`src/rtl/phase_run_controller.sv`:
```
`timescale 1ns/1ps
// Run/phase sequencer for the multicycle core: one-hot phase, pc, flags,
// branch resolution and run/stop/step/halt control with memory wait states.
module phase_run_controller #(
  parameter int unsigned AW       = 16,
  parameter int unsigned NPHASE   = 4,
  parameter int unsigned CW       = 32,
  parameter logic [AW-1:0] RESET_PC = '0
) (
  input  logic              clock,
  input  logic              reset,
  input  logic              exec,
  input  logic              step,
  input  logic              mem_ready,
  input  logic              halt_req,
  input  logic              flag_we,
  input  logic [3:0]        flags_in,
  input  logic              br_en,
  input  logic [2:0]        br_cond,
  input  logic [AW-1:0]     br_target,
  output logic [NPHASE-1:0] phase,
  output logic [AW-1:0]     pc,
  output logic [3:0]        flags,
  output logic              running,
  output logic              halted,
  output logic [CW-1:0]     retired
);

  typedef enum logic [2:0] {
    S_IDLE   = 3'd0,
    S_RUN    = 3'd1,
    S_STEP   = 3'd2,
    S_DRAIN  = 3'd3,
    S_HALTED = 3'd4
  } state_t;

  state_t              state, state_n;
  logic [NPHASE-1:0]   phase_n;
  logic [AW-1:0]       pc_n;
  logic [3:0]          flags_n;
  logic [CW-1:0]       retired_n;
  logic                active;
  logic                retire;
  logic                cond_ok;
  logic                taken;

  assign active = (state == S_RUN) || (state == S_STEP) || (state == S_DRAIN);
  assign retire = active && mem_ready && phase[NPHASE-1];

  // Branch condition on the flags held before this retire's update ({S,Z,C,V}).
  always_comb begin
    cond_ok = 1'b0;
    case (br_cond)
      3'b000:  cond_ok = flags[2];
      3'b001:  cond_ok = flags[3] ^ flags[0];
      3'b010:  cond_ok = flags[2] | (flags[3] ^ flags[0]);
      3'b011:  cond_ok = ~flags[2];
      3'b100:  cond_ok = 1'b1;
      default: cond_ok = 1'b0;
    endcase
  end

  assign taken = br_en && cond_ok;

  always_ff @(posedge clock or posedge reset) begin
    if (reset) state <= S_IDLE;
    else       state <= state_n;
  end

  always_comb begin
    state_n   = state;
    phase_n   = phase;
    pc_n      = pc;
    flags_n   = flags;
    retired_n = retired;

    case (state)
      S_IDLE: begin
        if (exec)      state_n = S_RUN;
        else if (step) state_n = S_STEP;
      end
      S_RUN: begin
        if (exec) state_n = S_DRAIN;
      end
      default: state_n = state;
    endcase

    if (active && mem_ready)
      phase_n = {phase[NPHASE-2:0], phase[NPHASE-1]};

    // Halt wins over branch, step and drain; a stop request on the retire edge ends at this boundary.
    if (retire) begin
      retired_n = retired + CW'(1);
      phase_n   = NPHASE'(1);
      if (flag_we) flags_n = flags_in;
      if (halt_req) begin
        state_n = S_HALTED;
      end else begin
        pc_n = taken ? br_target : pc + AW'(1);
        if ((state != S_RUN) || exec) state_n = S_IDLE;
      end
    end
  end

  always_ff @(posedge clock or posedge reset) begin
    if (reset) begin
      phase   <= NPHASE'(1);
      pc      <= RESET_PC;
      flags   <= 4'b0000;
      retired <= '0;
      running <= 1'b0;
      halted  <= 1'b0;
    end else begin
      phase   <= phase_n;
      pc      <= pc_n;
      flags   <= flags_n;
      retired <= retired_n;
      running <= (state_n == S_RUN) || (state_n == S_STEP) || (state_n == S_DRAIN);
      halted  <= (state_n == S_HALTED);
    end
  end

endmodule

```
`config.mk`:
```
export PLATFORM = asap7
export DESIGN_NAME = phase_run_controller
export DESIGN_NICKNAME = d
export VERILOG_FILES = /design/src/rtl/phase_run_controller.sv
export SDC_FILE = /design/constraint.sdc
export NUM_CORES = 1
export LEC_CHECK = 0
export CORE_MARGIN = 2
export CORE_UTILIZATION = 55
export CORNER = BC
export CTS_CLUSTER_DIAMETER = 20
export DETAILED_ROUTE_END_ITERATION = 12
export DONT_BUFFER_PORTS = 1
export GPL_TIMING_DRIVEN = 0
export PLACE_DENSITY = 0.73
export SETUP_SLACK_MARGIN = 2.0
export SLEW_MARGIN = 25
export SYNTH_ARGS = -nofsm -noshare
export SYNTH_HDL_FRONTEND = slang
export SYNTH_SLANG_ARGS = --single-unit
export TNS_END_PERCENT = 100
```
`constraint.sdc`:
```
# times in ps, capacitances in fF
create_clock -name clock -period 270 [get_ports clock]
set_clock_uncertainty 10 [all_clocks]
set_input_delay 54 -clock clock [delete_from_list [all_inputs] [get_ports clock]]
set_output_delay 54 -clock clock [all_outputs]
set_load 2 [all_outputs]
```
==> results of run 1 <==
-- logic make-up (layout without fill, tap and decap cells) --
| kind of cell | after synthesis | after routing | share of synthesized area, % |
|---|---|---|---|
| other | 1 | 61 | 0.0872 |
| and+or+nand+nor | 125 | 125 | 23.4 |
| DFF | 61 | 61 | 46.1 |
| buffers and inverters | 83 | 115 | 8.51 |
| xor gates and xnor gates | 30 | 30 | 9.76 |
| AOI/OAI and AO/OA | 59 | 59 | 12.1 |
-- flip-flops by register name, indices dropped and copies added, names as in the netlist --
name,flops
running,1
halted,1
retired,32
pc,16
flags,4
state,3
phase,4
-- power by group through the flow --
stage	clock network [mW]	logic [mW]	registers [mW]
4_1_cts	0.258	0.0353	0.197
3_3_place_gp	0	0.0287	0.204
3_5_place_dp	0	0.0328	0.204
2_1_floorplan	0	0.0261	0.204
6_report	0.255	0.0356	0.197
5_1_grt	0.269	0.0379	0.197
-- through the flow --
| stage | hold WS [ps] | std cells | cell area, um2 |
|---|---|---|---|
| final | 9.13 | 519 | 58.3 |
| after floorplan | 35.2 | 419 | 52.8 |
| after CTS | 7.39 | 512 | 57.7 |
| after detailed placement | 37.3 | 489 | 55.4 |
| after global placement | 37.4 | 487 | 54.8 |
| after global routing | 4.94 | 519 | 58.3 |
-- worst paths after layout --
kind,start,end
max,retired[1],retired[22]
min reg2reg,retired[31],retired[31]
max in group asynchronous,reset,phase[0]
min,exec,state[0]
min in group asynchronous,reset,pc[12]
max reg2reg,retired[1],retired[22]
-- area by class of cell --
class	instances	area, um2
Clock buffer	13	1.47
Inverter	66	2.90
Multi-Input combinational cell	214	22.7
Sequential cell	61	23.1
Clock inverter	2	0.160
Buffer	17	1.39
Fill cell	484	28.5
Timing Repair Buffer	17	1.85
Tie cell	61	2.67
Tap cell	68	1.98
-- cell usage after synthesis --
library cell and n:
INVx1 66, DFFASRHQNx1 61, OR3x1 43, AO21x1 26
OR4x1 23, XNOR2x2 23, OA211x2 16, BUFx2 15
NAND2x1 14, OR2x2 11, OR5x1 10, AND2x2 8
AND3x1 6, OA21x2 6, OAI21x1 6, XNOR2x1 6
NOR2x1 5, AOI21x1 2, BUFx6f 2, NOR3x1 2
OR3x2 2, AND4x1 1, AO32x1 1, AOI22x1 1
OA33x2 1, TIEHIx1 1, XOR2x2 1
-- critical path, stage by stage (launching register included) --
cell,delay (ps)
DFFASRHQNx1,49
OR4x1,34
OR4x1,30
BUFx6f,17
OR5x1,38
BUFx6f,20
OR5x1,37
XNOR2x1,10
-- timing repair --
item                                    4_1_cts  5_1_grt
endpoints found under the setup margin        1        3
gates cloned                                  0        0
setup buffers                                 1        7
hold endpoints to repair                     13        0
pin swaps                                     0        2
hold buffers                                  7        0
-- layer usage --
| layer | share of wire (%) | routed length (um) |
|---|---|---|
| M7 | 0 | 0 |
| M5 | 8.0 | 84 |
| M2 | 32 | 340 |
| M3 | 46 | 480 |
| M6 | 0 | 0 |
| M4 | 14 | 143 |
==> results.json, run 1 <==
{
  "worst_hold_path_type": "in2reg",
  "cts_root_buf": "BUFx2",
  "dp_slack_ps": 4.79,
  "worstSetupPathType": "reg2reg",
  "via_per_inst": 6.83,
  "die_y_um": 13.6,
  "drtIter0Drc": 42,
  "grtUsagem2_pct": 13.4,
  "syn_area_per_cell_um2": 0.140,
  "maxCapViolCount": 0,
  "layout_common_cells": "65 x INVx1, 61 x DFFASRHQNx1, 61 x TIEHIx1",
  "final_hold_viol_count": 0,
  "clkTransAtPathRegs_ps": 23,
  "dp_hpwl_um": 816,
  "max_slew_margin_pct": 85.7,
  "share_comb_of_total_power_pct": 7.3,
  "ys_warn_count": 1,
  "power_uw": 487,
  "final_nets": 478,
  "peakVddDrop_uv": 2480,
  "cts.path.max_buffers": 2,
  "chipWidth_um": 13.6,
  "synth_area_leaders": "DFFASRHQNx1 46%, OR3x1 7.5%, XNOR2x2 7.4%",
  "grt_pass1_wl_um": 1610,
  "gp_congestion": 0.542,
  "p_per_area_nw_per_um2": 8360,
  "clkSinkCount": 61,
  "fmax_ghz": 3.83,
  "drc_errors": 0,
  "start_util_pct": 57.8,
  "cp-end-kind": "flip-flop",
  "power_switching_uw": 148,
  "ff2ff_path_depth": 7,
  "drv_slew": 0,
  "ys_types": 27,
  "grt_use_m3_pct": 13.3,
  "ant_nets": 0,
  "outcome": "complete, no violations",
  "p_int_uw": 340,
  "drive_gt1_share_pct": 26.2,
  "cts_buffers": 9,
  "ctsResizeCount": 0,
  "vias": 3544,
  "finalCriticalPeriod_ps": 261,
  "rsz0062_at_grt": "false",
  "port_buffers": 0,
  "clkPwrFrac_pct": 52.3,
  "netlist_instances": 359,
  "wire_per_inst_um": 2.02,
  "coreArea_um2": 86.8,
  "clk_latency_ps": 44,
  "power_leakage_nw": 30.8,
  "row_count": 34,
  "first_pass_iters": 3,
  "yosysTopAreaCellShare_pct": 46.1,
  "worstPathMaxFanout": 10,
  "grt_use_total_pct": 6.90,
  "tightestPinTransition_ps": 45.7,
  "fin_util_pct": 67.2,
  "syn_to_final_growth_pct": 16.2,
  "yosysTopAreaCell": "DFFASRHQNx1",
  "insertedDiodeCount": 0,
  "arrival_ps": 282,
  "whs_path_depth": 2,
  "finalSetupTns_ps": 0,
  "totalWireLength_um": 1050,
  "setup_violations": 0,
  "ys_ff_latch": 61,
  "htreeDepth": 3,
  "yosysSeqAreaShare_pct": 46.1,
  "timing.final.ws_setup_ps": 9.07,
  "regToRegSetupSlack_ps": 9,
  "overflow": 0,
  "grt_pass1_vias": 3276,
  "grt_max_degree": 31,
  "synth_area_um2": 50.2,
  "cts_tree": "built",
  "io_pins": 89,
  "p_seq_share_pct": 40.4,
  "top_usage_layer": "M2",
  "finalCritPeriodShare_pct": 96.6,
  "startpoint_type": "flip-flop",
  "dieArea_um2": 184,
  "p_sw_share_pct": 30.3,
  "cp.required_ps": 291,
  "final_common_cell": "INVx1",
  "m4_usage_pct": 3.78
}
Power figures use the tool's default switching activity.
==> inputs of run 2 (changes only) <==
Settings changed: CAP_MARGIN set to 20, CTS_BUF_LIST set to BUFx2_ASAP7_75t_R.
==> run 2 against run 1 <==
Sequential cell count is the same; critical endpoint unchanged; critical path type unchanged; wire length rose by 0.29%; power fell by 15%; highest routed layer unchanged; design area decreased by 1.0%.
==> results.json, run 2 (synthesis results as in run 1) <==
{
  "row_count": 34,
  "totalWireLength_um": 1050,
  "cp-end-kind": "flip-flop",
  "peakVddDrop_uv": 2190,
  "dp_slack_ps": 4.79,
  "port_buffers": 0,
  "dr_wl_m3_um": 491,
  "wirelength_m2_um": 334,
  "via_per_inst": 6.89,
  "grt_max_degree": 31,
  "grt_pass1_wl_um": 1620,
  "clk_latency_ps": 46,
  "cts_buffers": 9,
  "grt_pass1_vias": 3286,
  "finalCriticalPeriod_ps": 261,
  "first_pass_iters": 3,
  "max_slew_margin_pct": 85.5,
  "fmax_ghz": 3.84,
  "gp_congestion": 0.542,
  "dieArea_um2": 184,
  "setup_violations": 0,
  "wire_per_inst_um": 2.03,
  "grt_use_total_pct": 6.91,
  "design_area_um2": 57.7,
  "top_regs": "retired x32, pc x16",
  "power_leakage_nw": 30.1,
  "outcome": "complete, no violations",
  "maxCapViolCount": 0,
  "placed_area_um2": 55.4,
  "worstSetupPathType": "reg2reg",
  "tightestPinTransition_ps": 46.3,
  "drtIter0Drc": 57,
  "drv_slew": 0,
  "start_util_pct": 57.8,
  "dp_hpwl_um": 816,
  "ctsResizeCount": 0,
  "clkSinkCount": 61,
  "p_per_area_nw_per_um2": 7140,
  "overflow": 0,
  "cts_root_buf": "BUFx2",
  "final_nets": 478,
  "top_register": "retired",
  "finalSetupTns_ps": 0,
  "final_hold_viol_count": 0,
  "rsz0062_at_grt": "false",
  "chipWidth_um": 13.6,
  "worstPathMaxFanout": 10,
  "clkTransAtPathRegs_ps": 23,
  "htreeDepth": 3,
  "worst_hold_path_type": "in2reg",
  "m4_length_um": 145,
  "drive_gt1_share_pct": 26.2,
  "insertedDiodeCount": 0,
  "ant_nets": 0,
  "timing.final.ws_setup_ps": 9.49,
  "layout_common_cells": "65 x INVx1, 61 x DFFASRHQNx1, 61 x TIEHIx1",
  "drc_errors": 0,
  "cp.required_ps": 292,
  "final_common_cell": "INVx1",
  "syn_to_final_growth_pct": 15.0,
  "arrival_ps": 283,
  "whs_ps": 9.32,
  "coreArea_um2": 86.8,
  "startpoint_type": "flip-flop",
  "cts_tree": "built",
  "io_pins": 89,
  "die_y_um": 13.6,
  "vias": 3575,
  "power_uw": 412,
  "finalCritPeriodShare_pct": 96.5,
  "cts.path.max_buffers": 2,
  "largest_reg_flops": 32
}
run 2: cell count changes in the layout (fill, tap and decap cells not counted), sizes merged:
cell,before,now
BUF,47,43
INV,68,72
run 2: layout make-up:
type | count | area (um2)
Timing Repair Buffer | 17 | 1.85
Fill cell | 484 | 29.0
Multi-Input combinational cell | 214 | 22.7
Clock buffer | 9 | 0.656
Buffer | 17 | 1.39
Tie cell | 61 | 2.67
Inverter | 66 | 2.90
Sequential cell | 61 | 23.1
Clock inverter | 6 | 0.394
Tap cell | 68 | 1.98
run 2: critical path, cell delays in order (launching register included):
cell         delay [ps]
DFFASRHQNx1          49
OR4x1                33
OR4x1                30
BUFx6f               17
OR5x1                39
BUFx6f               21
OR5x1                36
XNOR2x1              10
run 2: routing by layer:
| metal | up-vias | part of all wire, % | track usage, % |
|---|---|---|---|
| M1 | 1312 | - | - |
| M2 | 1960 | 32 | 13.3 |
| M3 | 236 | 47 | 13.4 |
| M4 | 67 | 14 | 3.84 |
| M5 | 0 | 7.8 | 3.53 |
| M6 | 0 | 0 | 0 |
| M7 | - | 0 | 0 |
run 2: path summary, 6_finish.rpt:
check | start | cells past startpoint | end | slack (ps)
setup / recovery | retired[1] | 7 | retired[22] | 9
min in group asynchronous | reset | 3 | pc[12] | 11
hold / removal | exec | 2 | state[0] | 9
hold reg to reg | retired[31] | 2 | retired[31] | 37
max in group asynchronous | reset | 4 | phase[0] | 178
setup reg to reg | retired[1] | 7 | retired[22] | 9
run 2: repair_timing:
item	4_1_cts	5_1_grt
endpoints found under the hold margin	13	0
setup endpoints to repair	1	3
pin swaps	0	2
hold buffers	7	0
setup buffers	1	7
run 2: power by group:
part	internal [mW]	leakage (nW)	switching (mW)
Combinational	0.0116	23.2	0.0240
Sequential	0.197	6.33	0.0000000000000000294
Clock	0.0532	0.636	0.126
run 2: per-stage QoR:
step | utilization [%] | std cells
finish | 66.5 | 519
CTS | 65.8 | 512
global route | 66.5 | 519
global placement | 63.2 | 487
detailed placement | 63.9 | 489
floorplan | - | 419
==> inputs of run 3 (changes only) <==
Settings changed: CELL_PAD_IN_SITES_DETAIL_PLACEMENT set to 1, CELL_PAD_IN_SITES_GLOBAL_PLACEMENT set to 1, CORE_UTILIZATION 55 to 51, PLACE_DENSITY 0.73 to unset, PLACE_DENSITY_LB_ADDON set to 0.1, SKIP_CTS_REPAIR_TIMING set to 1.
==> run 3 against run 2 <==
Wire length up 9.5%; sequential power about the same; sequential share of layout area down 0.081 points; critical path depth unchanged; first-iteration DRC count up 33%; combinational power about the same; global-route usage up 0.12 points; sequential cell count unchanged; cell count up 0.58%; clock-buffer cell count unchanged; via count up 0.73%; clock power up 2%; critical endpoint unchanged; largest cell class unchanged; largest power group unchanged.
==> results.json, run 3 (synthesis results as in run 1) <==
{
  "clkTransAtPathRegs_ps": 24,
  "final_common_cell": "INVx1",
  "cts_buffers": 9,
  "cts_tree": "built",
  "drv_slew": 0,
  "via_per_inst": 6.90,
  "drc_errors": 0,
  "worstPathMaxFanout": 10,
  "top_usage_layer": "M3",
  "final_hold_viol_count": 0,
  "placed_area_um2": 55.6,
  "io_pins": 89,
  "final_nets": 477,
  "grtUsagem2_pct": 13.8,
  "design_area_um2": 57.8,
  "maxCapViolCount": 0,
  "ant_nets": 0,
  "insertedDiodeCount": 0,
  "chipWidth_um": 13.9,
  "die_y_um": 13.9,
  "finalCriticalPeriod_ps": 263,
  "p_per_area_nw_per_um2": 7190,
  "power_leakage_nw": 30.1,
  "cts.path.max_buffers": 2,
  "fin_util_pct": 60.5,
  "grt_max_degree": 27,
  "arrival_ps": 285,
  "reg2reg_from": "retired[0]",
  "finalCritPeriodShare_pct": 97.5,
  "rsz0062_at_grt": "false",
  "cp-end-kind": "flip-flop",
  "coreArea_um2": 95.5,
  "outcome": "complete, no violations",
  "peakVddDrop_uv": 2000,
  "m4_usage_pct": 3.27,
  "drtIter0Drc": 76,
  "port_buffers": 0,
  "grt_use_m3_pct": 14.2,
  "clk_latency_ps": 46,
  "ff2ff_path_depth": 7,
  "dp_hpwl_um": 883,
  "grt_use_total_pct": 7.03,
  "whs_ps": 7.74,
  "gp_congestion": 0.580,
  "regToRegEndpoint": "retired[22]",
  "cp.required_ps": 291,
  "setup_violations": 0,
  "grt_pass1_wl_um": 1760,
  "dieArea_um2": 194,
  "power_uw": 415,
  "clkSinkCount": 61,
  "regToRegSetupSlack_ps": 7,
  "grt_pass1_vias": 3419,
  "overflow": 0,
  "first_pass_iters": 4,
  "fillers": 720,
  "totalWireLength_um": 1150,
  "max_slew_margin_pct": 81.7,
  "largest_reg_flops": 32,
  "top_regs": "retired x32, pc x16",
  "drive_gt1_share_pct": 26.2,
  "htreeDepth": 3,
  "cts_root_buf": "BUFx2",
  "worstSetupPathType": "reg2reg",
  "fmax_ghz": 3.80,
  "start_util_pct": 52.5,
  "vias": 3601,
  "wire_per_inst_um": 2.21,
  "tightestPinTransition_ps": 58.6,
  "top_register": "retired",
  "syn_to_final_growth_pct": 15.2,
  "startpoint_type": "flip-flop",
  "layout_common_cells": "65 x INVx1, 61 x DFFASRHQNx1, 61 x TIEHIx1",
  "worst_hold_path_type": "in2async",
  "row_count": 36,
  "finalSetupTns_ps": 0
}
[run 3: cell count changes in the layout (fill, tap and decap cells not counted), sizes merged]
cell / previous run / this run
BUF: 43 / 42
[run 3: critical path, stage by stage (launching register included)]
cell and delay, ps:
DFFASRHQNx1 51, OR4x1 33, OR4x1 31, BUFx6f 17
OR5x1 38, BUFx6f 20, OR5x1 37, XNOR2x1 10
[run 3: through the flow]
stage               setup WS (ps)  std cells
floorplan                    16.3        419
global placement             3.57        491
detailed placement           2.69        493
CTS                         -1.79        508
global route                 2.06        522
finish                       6.70        522
[run 3: where the power goes]
group,internal [mW],switching (mW),total [mW]
Clock,0.0541,0.129,0.183
Sequential,0.197,0.0000000000000000230,0.197
Combinational,0.0115,0.0242,0.0358
Total,0.263,0.153,0.415
[run 3: how the worst max path moves through the flow]
| stage | startpoint | to | slack, ps |
|---|---|---|---|
| final | retired[0] | retired[22] | 7 |
| after global routing | retired[0] | retired[22] | 2 |
| after CTS | retired[0] | retired[22] | -2 |
| after detailed placement | retired[0] | retired[22] | 3 |
| after global placement | reset | phase[0] | 4 |
| after floorplan | retired[0] | retired[22] | 16 |
[run 3: area by class of cell]
cell class / count / area [um2] / area share (%)
tie: 61 / 2.67 / 4.61
buffer: 17 / 1.39 / 2.40
clock buffer: 9 / 0.656 / 1.13
multi-input combinational: 214 / 22.8 / 39.4
clock inverter: 6 / 0.408 / 0.706
inverter: 66 / 2.90 / 5.02
sequential: 61 / 23.1 / 40.0
tap: 72 / 2.10 / 3.63
timing repair buffer: 16 / 1.78 / 3.08
[run 3: metal layers]
metal | up-vias | wire (um) | share of wire [%]
M1 | 1313 | - | -
M6 | 0 | 0 | 0
M5 | 0 | 79 | 6.9
M4 | 74 | 126 | 11
M3 | 245 | 575 | 50
M7 | - | 0 | 0
M2 | 1969 | 371 | 32
